## src/rtl/ssd1306_spi_receiver.sv

```systemverilog
// ssd1306_spi_receiver
//
// Write-only SSD1306-style SPI slave. SPI pins are synchronised into the clk_in domain.
// Mode-0 bytes are assembled from them and split by the dc pin into GDDRAM writes (dc=1)
// or parsed commands (dc=0).
//
// Optional feature: define SSD1306_RX_SYNC_DETECT_EN to enable frame-sync detection.
// The command sequence 0x40, 0xD3, 0x00 then pulses sync_det and rewinds the write pointer.
// Without the macro, sync_det is tied low.
//
// Ports
//   clk_in          system clock
//   reset_in        synchronous active-high reset
//   oled_csn        SPI chip select, active low (asynchronous)
//   oled_dc         1 = display data, 0 = command (asynchronous)
//   oled_clk        SPI clock, idles low, at most clk_in/4 (asynchronous)
//   oled_mosi       SPI data, MSB first (asynchronous)
//   byte_valid      one-cycle strobe per received byte
//   byte_data       received byte, valid with byte_valid
//   byte_dc         dc tag of the received byte, valid with byte_valid
//   pix_we          one-cycle GDDRAM write strobe
//   pix_addr        GDDRAM write address (page*128+column)
//   pix_data        GDDRAM write data (one 8-pixel vertical column)
//   display_on      1 after 0xAF, 0 after 0xAE
//   start_line      last display start line (from 0x40-0x7F)
//   display_offset  argument of the last 0xD3 command
//   frame_done      pulse with the write to address 1023
//   sync_det        pulse when the sync command sequence completes

module ssd1306_spi_receiver (
    input  logic       clk_in,
    input  logic       reset_in,
    input  logic       oled_csn,
    input  logic       oled_dc,
    input  logic       oled_clk,
    input  logic       oled_mosi,
    output logic       byte_valid,
    output logic [7:0] byte_data,
    output logic       byte_dc,
    output logic       pix_we,
    output logic [9:0] pix_addr,
    output logic [7:0] pix_data,
    output logic       display_on,
    output logic [5:0] start_line,
    output logic [5:0] display_offset,
    output logic       frame_done,
    output logic       sync_det
);

    typedef enum logic [1:0] {
        C_OP   = 2'd0,
        C_ARG1 = 2'd1,
        C_ARG2 = 2'd2
    } cmd_state_e;

`ifdef SSD1306_RX_SYNC_DETECT_EN
    typedef enum logic [1:0] {
        SyncNone  = 2'd0,
        SyncSaw40 = 2'd1,
        SyncSawD3 = 2'd2
    } sync_state_e;

    sync_state_e sync_state;
`endif

    // Two-flop synchronisers; index [1] is the synchronised value.
    logic [1:0] csn_sync;
    logic [1:0] dc_sync;
    logic [1:0] sclk_sync;
    logic [1:0] mosi_sync;
    logic       sclk_prev;
    logic       sclk_rise;

    logic [6:0] shift_reg;
    logic [2:0] bit_cnt;
    logic       rx_valid;
    logic [7:0] rx_byte;
    logic       rx_dc;

    cmd_state_e cmd_state;
    logic [7:0] opcode;
    logic [9:0] wr_ptr;

    assign sclk_rise = sclk_sync[1] & ~sclk_prev;

    function automatic logic is_one_arg(input logic [7:0] op);
        case (op)
            8'h20, 8'h81, 8'h8D, 8'hA8, 8'hD3,
            8'hD5, 8'hD9, 8'hDA, 8'hDB: is_one_arg = 1'b1;
            default:                    is_one_arg = 1'b0;
        endcase
    endfunction

    function automatic logic is_two_arg(input logic [7:0] op);
        is_two_arg = (op == 8'h21) || (op == 8'h22);
    endfunction

    // SPI front end: synchronise, detect sclk rising edges, assemble bytes.
    always_ff @(posedge clk_in) begin
        if (reset_in) begin
            csn_sync  <= '0;
            dc_sync   <= '0;
            sclk_sync <= '0;
            mosi_sync <= '0;
            sclk_prev <= 1'b0;
            shift_reg <= '0;
            bit_cnt   <= '0;
            rx_valid  <= 1'b0;
            rx_byte   <= '0;
            rx_dc     <= 1'b0;
        end else begin
            csn_sync  <= {csn_sync[0], oled_csn};
            dc_sync   <= {dc_sync[0], oled_dc};
            sclk_sync <= {sclk_sync[0], oled_clk};
            mosi_sync <= {mosi_sync[0], oled_mosi};
            sclk_prev <= sclk_sync[1];
            rx_valid  <= 1'b0;

            // Deselect both ignores sclk and drops any partial byte.
            if (csn_sync[1]) begin
                bit_cnt <= '0;
            end else if (sclk_rise) begin
                shift_reg <= {shift_reg[5:0], mosi_sync[1]};
                bit_cnt   <= bit_cnt + 3'd1;
                if (bit_cnt == 3'd7) begin
                    rx_valid <= 1'b1;
                    rx_byte  <= {shift_reg, mosi_sync[1]};
                    rx_dc    <= dc_sync[1];
                end
            end
        end
    end

    // Byte dispatch: GDDRAM writes and the command parser, all outputs registered.
    // The parser survives csn deassertion so commands may span frames.
    always_ff @(posedge clk_in) begin
        if (reset_in) begin
            cmd_state      <= C_OP;
            opcode         <= '0;
            wr_ptr         <= '0;
            byte_valid     <= 1'b0;
            byte_data      <= '0;
            byte_dc        <= 1'b0;
            pix_we         <= 1'b0;
            pix_addr       <= '0;
            pix_data       <= '0;
            display_on     <= 1'b0;
            start_line     <= '0;
            display_offset <= '0;
            frame_done     <= 1'b0;
`ifdef SSD1306_RX_SYNC_DETECT_EN
            sync_state     <= SyncNone;
            sync_det       <= 1'b0;
`endif
        end else begin
            byte_valid <= rx_valid;
            pix_we     <= 1'b0;
            frame_done <= 1'b0;
`ifdef SSD1306_RX_SYNC_DETECT_EN
            sync_det   <= 1'b0;
`endif
            if (rx_valid) begin
                byte_data <= rx_byte;
                byte_dc   <= rx_dc;
                if (rx_dc) begin
                    // Data aborts any pending command arguments.
                    pix_we     <= 1'b1;
                    pix_addr   <= wr_ptr;
                    pix_data   <= rx_byte;
                    frame_done <= (wr_ptr == 10'd1023);
                    wr_ptr     <= wr_ptr + 10'd1;
                    cmd_state  <= C_OP;
`ifdef SSD1306_RX_SYNC_DETECT_EN
                    sync_state <= SyncNone;
`endif
                end else begin
                    unique case (cmd_state)
                        C_OP: begin
                            if (rx_byte[7:6] == 2'b01) begin
                                start_line <= rx_byte[5:0];
                            end else if (rx_byte == 8'hAE) begin
                                display_on <= 1'b0;
                            end else if (rx_byte == 8'hAF) begin
                                display_on <= 1'b1;
                            end else if (is_one_arg(rx_byte) || is_two_arg(rx_byte)) begin
                                opcode    <= rx_byte;
                                cmd_state <= C_ARG1;
                            end
`ifdef SSD1306_RX_SYNC_DETECT_EN
                            // A 0x40 always (re)starts a match.
                            if (rx_byte == 8'h40) begin
                                sync_state <= SyncSaw40;
                            end else if (rx_byte == 8'hD3 && sync_state == SyncSaw40) begin
                                sync_state <= SyncSawD3;
                            end else begin
                                sync_state <= SyncNone;
                            end
`endif
                        end
                        C_ARG1: begin
                            if (opcode == 8'hD3) begin
                                display_offset <= rx_byte[5:0];
                            end
                            cmd_state <= is_two_arg(opcode) ? C_ARG2 : C_OP;
`ifdef SSD1306_RX_SYNC_DETECT_EN
                            if (sync_state == SyncSawD3 && rx_byte == 8'h00) begin
                                sync_det <= 1'b1;
                                wr_ptr   <= '0;
                            end
                            sync_state <= SyncNone;
`endif
                        end
                        C_ARG2: begin
                            cmd_state <= C_OP;
`ifdef SSD1306_RX_SYNC_DETECT_EN
                            sync_state <= SyncNone;
`endif
                        end
                        default: begin
                            cmd_state <= C_OP;
                        end
                    endcase
                end
            end
        end
    end

`ifndef SSD1306_RX_SYNC_DETECT_EN
    assign sync_det = 1'b0;
`endif

endmodule

```

## config.mk

```make
export PLATFORM = asap7
export DESIGN_NAME = ssd1306_spi_receiver
export DESIGN_NICKNAME = d
export VERILOG_FILES = /design/src/rtl/ssd1306_spi_receiver.sv
export SDC_FILE = /design/constraint.sdc
export NUM_CORES = 1
export LEC_CHECK = 0
export ABC_AREA = 0
export BUFFER_PORTS_ARGS = -buffer_cell BUFx2_ASAP7_75t_R
export CAP_MARGIN = 30
export CORE_UTILIZATION = 63
export CORNER = BC
export DETAILED_ROUTE_END_ITERATION = 8
export PLACE_DENSITY = 0.95
export SYNTH_ARGS = -nofsm -noshare
export SYNTH_HDL_FRONTEND = slang
export SYNTH_SLANG_ARGS = --single-unit
export TNS_END_PERCENT = 100
```

## constraint.sdc

```tcl
# times in ps, capacitances in fF
create_clock -name clk_in -period 360 [get_ports clk_in]
set_input_delay 72 -clock clk_in [delete_from_list [all_inputs] [get_ports clk_in]]
set_output_delay 72 -clock clk_in [all_outputs]
set_load 1 [all_outputs]
```

# == Word level (Yosys, flattened, before mapping) ==
# Index checks and enable logic that the tools add are counted.
# word_totals
elab_cells,95
out_inout_bits,44
input_bits,6
regBits,92
# op_classes
bitwise_logic,9
add_sub_neg,2
reduce_logical,18
muxes,19
n_eq_ne,24
# op_table
op,count
$eq A8 B8 Y1 const B,11
$eq A8 B6 Y1 const B,5
$mux W1,12
$mux W2,6
$ne A3 B3 Y1 const B,4
$add A10 B1 Y10 const B,1
$eq A10 B10 Y1 const B,1
$reduce_and A5 Y1,2
$reduce_or A9 Y1,1
$not A1 Y1,8
$reduce_and A4 Y1,2
$reduce_and A7 Y1,1
$reduce_or A3 Y1,2
$eq A2 B1 Y1 const B,2
$pmux W2 S2,1
$reduce_and A2 Y1,2
$reduce_or A2 Y1,2
$add A3 B1 Y3 const B,1
$eq A3 B3 Y1 const B,1
$logic_or A1 B1 Y1,3
$reduce_and A3 Y1,1
$logic_not A2 Y1,1
$reduce_bool A2 Y1,1
$and A1 B1 Y1,1

# == Longest topological paths before layout ==
# Gate-level depths: netlist of the first run.
# logic_depth
word_depth,17
depth_mapped,7
depth_no_buf,5

# == Worst setup path after synthesis of the first run ==
# Ideal clock, no wire load.
# synth_timing
path_type,flip-flop to flip-flop
from,register rx_valid
to,register wr_ptr[9]
required_ps,345.1
synth_period_minus_slack_ps,188.8
path_slack_ps,171.2
setup_ps,14.9
path_stages_with_launch,8
n_path_buf,2
arrival_time_ps,173.9
path_cell_list,DFFHQNx1 -> BUFx6f -> OR2x2 -> BUFx4f -> OR3x1 -> OR3x1 -> XOR2x2 -> AND2x4
# synth_via
elab_chain_cells,1
# synth_rtl
element,line_no,rtl
start: declaration,76,logic rx_valid;
start signal: assignment,108,rx_valid <= 1'b0;
start signal: assignment,117,rx_valid <= 1'b0;
start signal: assignment,126,rx_valid <= 1'b1;
$reduce_and A2 Y1 (no source line),--,
end signal: assignment,171,wr_ptr <= wr_ptr + 10'd1;
end: declaration,82,logic [9:0] wr_ptr;
# Every way passes these cells.
# A chain may end at the register's enable or synchronous reset.

# == Final worst setup path of the first run ==
# Ends and elaborated chain as after synthesis.

==> metrics.txt, run 1 <==
Avg Cell Area, Syn 0.136 um2; ANT cells 0; hold bufs inserted after CTS 0; unrepaired setup endpoints after global routing no; dpl cells 514; DRC 0; CP top delay family simple AND/OR/NAND/NOR gates; Gate power share 0.022; Layout area overhead 8.70%; clock sink total 92; Slew HR 0.605; Util after Layout 0.698; Setup CP Type reg -> reg; length of routed wiring on M2 329 um; Crit path depth 5; reg-to-reg startpoint rx_valid; Crit path arrival time 267 ps; Final ANT Viol Nets 0; RePlAce Congestion 0.557; Max Cap Viol 0; crit path cell chain OR2x2, OR3x1, OR3x1, XOR2x2, AND2x4; internal cell power 0.496 mW; Switch Pwr 0.147 mW; initial drt markers 109; Routed Wire Length 901 um; Max Clk Rate 4.42 GHz; IO Count 50; TritonCTS Buffers 9; Worst-Skew Late Latency 51 ps; worst r2r path cells 5; DR vias/cell 6.80; distinct cell type count after synthesis 36; Syn Std Cell Area 57.7 um2; die area 134 um2; Die X-Extent 11.6 um; worst slack, placed 125 ps; skew final 5.53 ps; Reg clk slew, reported paths 31 ps; M4 routed WL 65 um; fraction of layout cells with a size suffix above 1 0.343; final std cells w/o fill 530; routed len/inst 1.70 um; via count 3,605; initial core utilization 0.642; CP startpoint kind flip-flop; Synth Warn # 1; first drt pass iteration count 4; global-route wire length before repair 1.47 mm; Worst Tran Pin Value 126 ps; Peak VDD IR 3.93 mV; period utilization 0.628; post-synthesis sequential element count 92; worst-path fanout max 17; syn nets 429; Slew Limit Fails 0; total grt overflow 0; Syn Inst Count 423; core area 89.8 um2; reg2reg end wr_ptr[9]; Die Ht 11.6 um; Port Buffers 48; Setup Buffers After CTS 0; sequential share of the synthesized area 0.465; routed length on M3 472 um; H-tree Lvls 3; vias in the first global route 3,305; slack of the worst reg-to-reg path 134 ps; slowest CP cell DFFHQNx1; nets 461; post_cts resized 0; fin crit period 226 ps; Crit. Startpoint rx_valid; Rows 35; Hold WS 31.0 ps; fin worst setup slack 134 ps; outcome finished, final reports clean; Clk pwr share 0.372; Final Hold Viols 0; CTS root buf BUFx2; clock buffer depth 2; Worst EP required 401 ps; largest net degree at the start of global routing 78; crit end category flip-flop; biggest regs pix_addr: 10 flops, wr_ptr: 10 flops; PwrDens 10,300 nW/um2; gr usage total 0.0826; WP buf/inv 0; Pleak 40.8 nW; CP peak stage delay 83 ps; Worst Setup EP wr_ptr[9]; CTS tree done; sequential share of power 0.606; endpoints failing setup 0; # fillers 406; cell repeated most along the worst path OR3x1; TNS Setup 0 ps; HP Class in -> reg; Net Sw Frac 0.229; Detail Placement HPWL 638 um
routing by layer:
layer | vias up | part of all wire | global-route usage
M7 | - | 0 | 0
M2 | 1910 | 0.37 | 0.170
M5 | 0 | 0.038 | 0.0326
M4 | 44 | 0.072 | 0.0199
M6 | 0 | 0 | 0
M3 | 192 | 0.52 | 0.178
M1 | 1459 | - | -
synth_stat cells, drive strengths merged:
| cell type | n | area, um2 |
|---|---|---|
| DFFHQN | 92 | 26.8 |
| TIELO | 1 | 0.0437 |
| AOI221 | 5 | 1.02 |
| OA211 | 56 | 6.53 |
| AO21 | 2 | 0.175 |
| AND5 | 5 | 0.933 |
| AND3 | 15 | 1.31 |
| AO22 | 1 | 0.131 |
| AOI21 | 4 | 0.467 |
| OR2 | 5 | 0.437 |
| MAJ | 1 | 0.131 |
| AND4 | 8 | 0.816 |
| AO211 | 1 | 0.233 |
| OR3 | 12 | 1.05 |
| AND2 | 11 | 1.02 |
| BUF | 30 | 2.55 |
| NOR2 | 15 | 1.31 |
| NOR3 | 1 | 0.292 |
| OA31 | 3 | 0.656 |
| XNOR2 | 1 | 0.160 |
| INV | 70 | 3.11 |
| AOI22 | 1 | 0.146 |
| XOR2 | 5 | 0.802 |
| AO221 | 1 | 0.146 |
| OR4 | 5 | 0.510 |
| OAI21 | 5 | 0.583 |
| NAND3 | 2 | 0.452 |
| NAND2 | 64 | 5.60 |
| AO31 | 1 | 0.233 |
power by group through the flow:
stage	Clock, mW	Sequential [mW]	Combinational [mW]
after floorplan	0	0.404	0.0137
after global placement	0	0.404	0.0137
after detailed placement	0	0.404	0.0141
after CTS	0.239	0.389	0.0141
after global routing	0.251	0.390	0.0147
final	0.239	0.389	0.0141
cell type report:
type	instances	area [um2]	share of cell area
flip-flops and latches	92	26.8	0.428
tie cells	1	0.0437	0.000698
clock buffers	13	1.47	0.0235
multi-input cells	230	25.2	0.401
repair buffers	51	3.76	0.0600
well taps	70	2.04	0.0326
inverters	70	3.11	0.0495
clock inverters	3	0.292	0.00465
stage by stage:
stage	total power, mW	area (um2)
floorplan	0.418	57.7
global placement	0.418	60.9
detailed placement	0.418	60.9
CTS	0.643	62.7
global route	0.655	62.7
finish	0.643	62.7
logic make-up after synthesis:
logic type / count (synthesis) / synth area share
fa+ha+maj: 1 / 0.00228
simple gates: 143 / 0.238
compound gates: 80 / 0.179
other cells: 1 / 0.000758
xor+xnor: 6 / 0.0167
flops: 92 / 0.465
buf+inv: 100 / 0.0981
layout by cell type, fill, tap and decap left out, types with 2 or more instances in the layout:
| cell type | netlist | final |
|---|---|---|
| AOI221x1 | 5 | 5 |
| AOI21x1 | 4 | 4 |
| NAND2x1 | 64 | 64 |
| OR3x1 | 12 | 12 |
| BUFx12 | 0 | 3 |
| NOR2x1 | 15 | 15 |
| AND3x1 | 15 | 15 |
| OAI21x1 | 5 | 5 |
| AND5x1 | 3 | 3 |
| OA31x2 | 3 | 3 |
| DFFHQNx1 | 92 | 92 |
| AND4x1 | 8 | 8 |
| XOR2x2 | 5 | 5 |
| OR2x2 | 5 | 5 |
| AO21x1 | 2 | 2 |
| INVx1 | 67 | 67 |
| AND2x2 | 10 | 10 |
| AND5x2 | 2 | 2 |
| BUFx3 | 4 | 3 |
| INVx2 | 3 | 3 |
| BUFx2 | 21 | 57 |
| OR4x1 | 5 | 5 |
| OA211x2 | 56 | 56 |
worst min path at each step:
stage / slack, ps / cells past startpoint / to / start
5_1_grt: 27 / 2 / sclk_sync[0] / oled_clk
4_1_cts: 30 / 2 / dc_sync[0] / oled_dc
3_5_place_dp: 33 / 1 / dc_sync[1] / dc_sync[0]
2_1_floorplan: 33 / 1 / csn_sync[1] / csn_sync[0]
3_3_place_gp: 33 / 1 / dc_sync[1] / dc_sync[0]
6_report: 31 / 2 / sclk_sync[0] / oled_clk
No activity file was read; power rests on OpenSTA's default activity.
==> inputs of run 2 (changes only) <==
--- a/config.mk
+++ b/config.mk
@@ -8,10 +8,10 @@
 export ABC_AREA = 0
 export BUFFER_PORTS_ARGS = -buffer_cell BUFx2_ASAP7_75t_R
 export CAP_MARGIN = 30
-export CORE_UTILIZATION = 63
+export CORE_UTILIZATION = 53
 export CORNER = BC
 export DETAILED_ROUTE_END_ITERATION = 8
-export PLACE_DENSITY = 0.95
+export PLACE_DENSITY = 0.9
 export SYNTH_ARGS = -nofsm -noshare
 export SYNTH_HDL_FRONTEND = slang
 export SYNTH_SLANG_ARGS = --single-unit
==> constraint.sdc (replaced) <==
# times in ps, capacitances in fF
create_clock -name clk_in -period 200 [get_ports clk_in]
set_input_delay 40 -clock clk_in [delete_from_list [all_inputs] [get_ports clk_in]]
set_output_delay 40 -clock clk_in [all_outputs]
set_load 1 [all_outputs]
==> run 2 against run 1 <==
Clock-buffer cell count fell by 2. Clock power rose by 67%. Fmax rose by 17%. Non-clock buffer count rose by 24. Core utilization fell by 8.9 points. Sequential power rose by 80%. Die area rose by 15%. Global-route usage fell by 0.66 points. First-iteration DRC count fell by 10%. Critical endpoint is now opcode[4]. Largest cell class unchanged.
==> metrics.txt, run 2 (synthesized netlist as in run 1, its figures left out) <==
outcome finished, final reports clean; worst r2r path cells 5 (unchanged); Setup Buffers After CTS 0 (unchanged); fin crit period 193 ps (-32.8 ps); total grt overflow 0 (unchanged); final std cells w/o fill 558 (+5.3%); Rows 38 (+8.6%); initial drt markers 98 (-10%); initial core utilization 0.542 (-0.100); DP Area 63.0 um2 (+3.4%); die area 155 um2 (+15%); CTS root buf BUFx2; IO Count 50 (unchanged); Reg clk slew, reported paths 31 ps (about the same); Worst EP required 240 ps (-161 ps); global-route wire length before repair 1.53 mm (+4.3%); nets 485 (+5.2%); crit path cell chain INVx2, AND5x2, AO221x1, OA211x2, OA31x2; gr usage total 0.0760 (-0.00662); endpoints failing setup 0 (unchanged); Worst Tran Pin Value 71.0 ps (-55.2 ps); PwrDens 17,400 nW/um2 (+70%); Layout area overhead 12.4%; Hold WS 5.53 ps (-25.5 ps); crit end category flip-flop; CTS tree done; via count 3,611 (+0.17%); Worst Hold Launch reset_in; slack of the worst reg-to-reg path 7 ps (-127 ps); Total Power 1.13 mW (+75%); RePlAce Congestion 0.560 (+0.48%); dpl cells 540 (+5.1%); most frequent cells in the layout DFFHQNx1 (91), INVx1 (67), NAND2x1 (64); Pleak 43.8 nW (+7.4%); Final Hold Viols 0 (unchanged); Slew Limit Fails 0 (unchanged); worst-path fanout max 7 (-10); hold depth 2 (unchanged); ANT cells 0 (unchanged); TritonCTS Buffers 9 (unchanged); DRC 0 (unchanged); largest net degree at the start of global routing 43 (-45%); CP peak stage delay 59 ps (-24 ps); HP Class in -> reg; Setup CP Type reg -> reg; vias in the first global route 3,491 (+5.6%); first drt pass iteration count 3 (-1); commonest non-fill, non-tap cell in the layout DFFHQNx1; skew final 4.42 ps (-1.11 ps); core area 106 um2 (+18%); Max Cap Viol 0 (unchanged); DR vias/cell 6.47 (-4.9%); final instance area 64.8 um2 (+3.4%); TNS Setup 0 ps (unchanged); Die Ht 12.4 um (+7.5%); H-tree Lvls 3 (unchanged); routed len/inst 1.64 um (-3.4%); CP top delay family compound AO/OA/AOI/OAI gates; reg2reg end opcode[4]; slowest CP cell DFFHQNx1; clock buffer depth 2 (unchanged); biggest regs pix_addr: 10 flops, wr_ptr: 10 flops; worst hold endpoint sclk_prev; Peak VDD IR 5.98 mV (+52%); clock sink total 92 (unchanged); Port Buffers 48 (unchanged); period utilization 0.967 (+0.338); fraction of layout cells with a size suffix above 1 0.376 (+0.0320); Max Clk Rate 5.17 GHz (+17%); worst slack, placed 8.55 ps (-116 ps); reg-to-reg startpoint rx_byte[0]; WP buf/inv 1 (+1); Die X-Extent 12.4 um (+7.5%); Slew HR 0.778 (+0.173); Worst-Skew Late Latency 49 ps (-2 ps); Detail Placement HPWL 687 um (+7.6%); unrepaired setup endpoints after global routing no; Routed Wire Length 916 um (+1.7%); Final ANT Viol Nets 0 (unchanged); CP startpoint kind flip-flop; Crit path arrival time 234 ps (-33 ps); fin worst setup slack 6.66 ps (-127 ps); Util after Layout 0.609 (-0.0887)
run 2: layer usage:
metal | wire (um) | track usage
M2 | 333 | 0.152
M6 | 0 | 0
M5 | 34 | 0.0259
M3 | 478 | 0.165
M4 | 70 | 0.0263
M7 | 0 | 0
run 2: worst max-delay path by stage:
| stage | to | from | cells after the start | slack [ps] |
|---|---|---|---|---|
| after floorplan | wr_ptr[9] | rx_valid | 7 | 11 |
| after global placement | opcode[4] | rx_byte[0] | 5 | 10 |
| after detailed placement | opcode[4] | rx_byte[0] | 5 | 9 |
| after CTS | opcode[0] | rx_byte[1] | 5 | 7 |
| after global routing | start_line[1] | rx_dc | 5 | 0.5 |
| final | opcode[4] | rx_byte[0] | 5 | 7 |
run 2: area by class of cell:
class,instances,area [um2]
clock buffers,11,1.33
repair buffers,75,5.92
clock inverters,3,0.219
flip-flops and latches,92,26.8
tie cells,1,0.0437
fillers,530,41.6
inverters,70,3.11
multi-input cells,230,25.2
well taps,76,2.22
run 2: worst register-to-register path, stage delays in order (launching register included):
cell	delay [ps]
DFFHQNx1	59
INVx2	25
AND5x2	30
AO221x1	25
OA211x2	24
OA31x2	22
run 2: power by group:
group | switching (mW) | internal, mW | total, mW
Combinational | 0.0171 | 0.0118 | 0.0289
Sequential | 0.00479 | 0.695 | 0.700
Clock | 0.229 | 0.169 | 0.398
Total | 0.251 | 0.877 | 1.13
run 2: what timing repair did:
item,4_1_cts,5_1_grt
hold buffers,4,0
setup endpoints to repair,0,1
endpoints found under the hold margin,4,0
gates resized for setup,0,1
==> inputs of run 3 (changes only) <==
--- a/config.mk
+++ b/config.mk
@@ -5,9 +5,10 @@
 export SDC_FILE = /design/constraint.sdc
 export NUM_CORES = 1
 export LEC_CHECK = 0
-export ABC_AREA = 0
+export ABC_AREA = 1
 export BUFFER_PORTS_ARGS = -buffer_cell BUFx2_ASAP7_75t_R
 export CAP_MARGIN = 30
+export CORE_ASPECT_RATIO = 1.75
 export CORE_UTILIZATION = 53
 export CORNER = BC
 export DETAILED_ROUTE_END_ITERATION = 8
==> run 3 against run 2 <==
Sequential power about the same. Non-clock buffer count up 9. First-iteration DRC count down 54%. Die area up 4.1%. Wire length up 12%. Register-to-register slack about the same. Setup slack worse by 1.5 ps. Clock power up 38%. Total power up 15%. Critical path type unchanged. Largest cell class unchanged. Largest power group unchanged. Highest routed layer unchanged.
==> metrics.txt, run 3 <==
clock sink total 92 (unchanged); Worst EP required 239 ps (-2 ps); routed len/inst 1.62 um (-1.1%); biggest regs pix_addr: 10 flops, wr_ptr: 10 flops; sequential share of the synthesized area 0.449 (-0.0163); distinct cell type count after synthesis 37 (+2.8%); Final ANT Viol Nets 0 (unchanged); share of the synthesized area in the top cell type 0.449 (-0.0163); PwrDens 18,500 nW/um2 (+6.2%); gr usage total 0.0806 (+0.00459); outcome finished, final reports clean; Clk pwr share 0.425 (+0.072); CTS root buf BUFx4; TNS Setup 0 ps (unchanged); H-tree Lvls 3 (unchanged); Setup CP Type reg -> reg; Final Hold Viols 0 (unchanged); ANT cells 0 (unchanged); Pleak 49.6 nW (+13%); worst r2r path cells 9 (+4); worst-path fanout max 8 (+1); initial drt markers 45 (-54%); DR vias/cell 6.09 (-6.0%); core area 110 um2 (+3.5%); Peak VDD IR 5.70 mV (-4.7%); period utilization 0.974 (+0.00748); IO Count 50 (unchanged); reg-to-reg startpoint rx_byte[2]; nets 529 (+9.1%); CP top delay family simple AND/OR/NAND/NOR gates; Detail Placement HPWL 748 um (+8.9%); Crit. Startpoint rx_byte[2]; dpl cells 605 (+12%); Die X-Extent 10.0 um (-19%); largest net degree at the start of global routing 38 (-12%); Worst Hold Launch reset_in; RePlAce Congestion 0.610 (+8.9%); commonest non-fill, non-tap cell in the layout DFFHQNx1; Port Buffers 48 (unchanged); Routed Wire Length 1.02 mm (+12%); skew final 3.94 ps (-0.481 ps); fraction of layout cells with a size suffix above 1 0.439 (+0.0639); DRC 0 (unchanged); unrepaired setup endpoints after global routing yes; dominant cell type by area after synthesis DFFHQNx1; Crit path arrival time 234 ps (about the same); post-synthesis sequential element count 92 (unchanged); slowest CP cell DFFHQNx2; internal cell power 1.02 mW (+16%); TritonCTS Buffers 9 (unchanged); final std cells w/o fill 630 (+13%); Gate power share 0.035 (+0.009); CP startpoint kind flip-flop; crit end category flip-flop; CTS tree done; Slew HR 0.824 (+0.0455); die area 161 um2 (+4.1%); Rows 51 (+34%); Synth async-reset ratio 0 (unchanged); top cells by count, synth DFFHQNx1 (92), INVx1 (79), OA21x2 (68); fin crit period 195 ps (+1.50 ps); CP peak stage delay 51 ps (-8 ps); slack of the worst reg-to-reg path 5 ps (about the same); Max Clk Rate 5.13 GHz (-0.77%); global-route wire length before repair 1.67 mm (+9.1%); WP buf/inv 3 (+2); endpoints failing setup 0 (unchanged); Die Ht 16.0 um (+29%); Net Sw Frac 0.211 (-0.0113); vias in the first global route 3,753 (+7.5%); Worst Setup EP opcode[4]; reg2reg end opcode[4]; Max Cap Viol 0 (unchanged); Synth Warn # 1 (unchanged); clock buffer depth 2 (unchanged); HP Class in -> reg; crit path cell chain BUFx6f, BUFx3, AND4x1, OAI21x1, NAND2x2, NAND2x2, BUFx6f, AND2x2, NOR2x2; most frequent cell after synthesis DFFHQNx1; total grt overflow 0 (unchanged); syn nets 459 (+7.0%); Switch Pwr 0.273 mW (+8.9%); sequential share of power 0.539 (-0.082); via count 3,834 (+6.2%); Avg Cell Area, Syn 0.132 um2 (-3.2%); Layout area overhead 17.1%; synth top area cells DFFHQNx1 (45%), OA21x2 (12%), INVx1 (5.8%); Reg clk slew, reported paths 20 ps (-10 ps); Worst Tran Pin Value 56.5 ps (-14.6 ps); Crit path depth 9 (+4); Post-synth top flop DFFHQNx1; Total Power 1.29 mW (+15%); first drt pass iteration count 4 (+1); initial core utilization 0.543 (+0.000981); Syn Std Cell Area 59.8 um2 (+3.6%); Worst-Skew Late Latency 49 ps (about the same); Slew Limit Fails 0 (unchanged); Syn Inst Count 453 (+7.1%); most frequent cells in the layout DFFHQNx1 (90), INVx1 (79), OA21x2 (68)
run 3: changes by cell type in the layout (fill, tap and decap cells not counted), sizes merged, moves of 5 or more:
cell    change
AO21       +11
OR3        -12
OA211      -40
NAND3       +6
AOI221      -5
AND4        -5
INV        +12
OAI21       +5
NAND2      -33
NOR2       +30
AND2       +11
OA21       +68
BUF        +12
run 3: timing repair:
item	4_1_cts	5_1_grt
endpoints found under the setup margin	0	8
setup buffers	0	5
endpoints found under the hold margin	4	0
resized for setup	0	3
hold buffers	4	0
run 3: final cells by class:
| cell class | count | area [um2] |
|---|---|---|
| tap | 102 | 2.97 |
| tie | 1 | 0.0437 |
| inverter | 83 | 3.83 |
| clock inverter | 2 | 0.190 |
| multi-input combinational | 252 | 26.6 |
| timing repair buffer | 84 | 7.20 |
| sequential | 92 | 26.9 |
| clock buffer | 14 | 2.26 |
| fill | 515 | 40.1 |
run 3: routing by layer:
| layer | vias to the layer above | track usage | wire length, um |
|---|---|---|---|
| M1 | 1561 | - | - |
| M2 | 2051 | 0.151 | 333 |
| M3 | 182 | 0.176 | 564 |
| M4 | 40 | 0.0277 | 85 |
| M5 | 0 | 0.0351 | 39 |
| M6 | 0 | 0 | 0 |
| M7 | - | 0 | 0 |
run 3: cell families after synthesis:
logic type,Yosys count,synth area share
compound gates,114,0.200
xor+xnor,4,0.0115
buf+inv,108,0.105
flops,92,0.449
other cells,1,0.000732
simple gates,134,0.235
run 3: stage by stage:
| stage | instance area [um2] | worst slack (ps) | hold slack (ps) | util |
|---|---|---|---|---|
| after floorplan | 59.8 | 1.22 | 32.8 | - |
| after global placement | 66.7 | 7.68 | 33.0 | 0.606 |
| after detailed placement | 66.7 | 2.17 | 33.3 | 0.606 |
| after CTS | 69.4 | 3.10 | 5.77 | 0.631 |
| after global routing | 70.0 | -0.173 | 4.46 | 0.636 |
| final | 70.0 | 5.17 | 7.54 | 0.636 |
run 3: worst min-delay path by stage:
stage          depth (start not counted)     endpoint
6_report                               2   dc_sync[1]
5_1_grt                                2    sclk_prev
4_1_cts                                2   dc_sync[1]
3_5_place_dp                           1   dc_sync[1]
3_3_place_gp                           1  csn_sync[1]
2_1_floorplan                          1  csn_sync[1]
run 3: power groups by stage:
stage	clock network, mW	logic, mW	registers, mW
floorplan	0	0.0397	0.725
global placement	0	0.0432	0.725
detailed placement	0	0.0440	0.725
CTS	0.553	0.0458	0.697
global route	0.573	0.0480	0.697
finish	0.550	0.0459	0.697
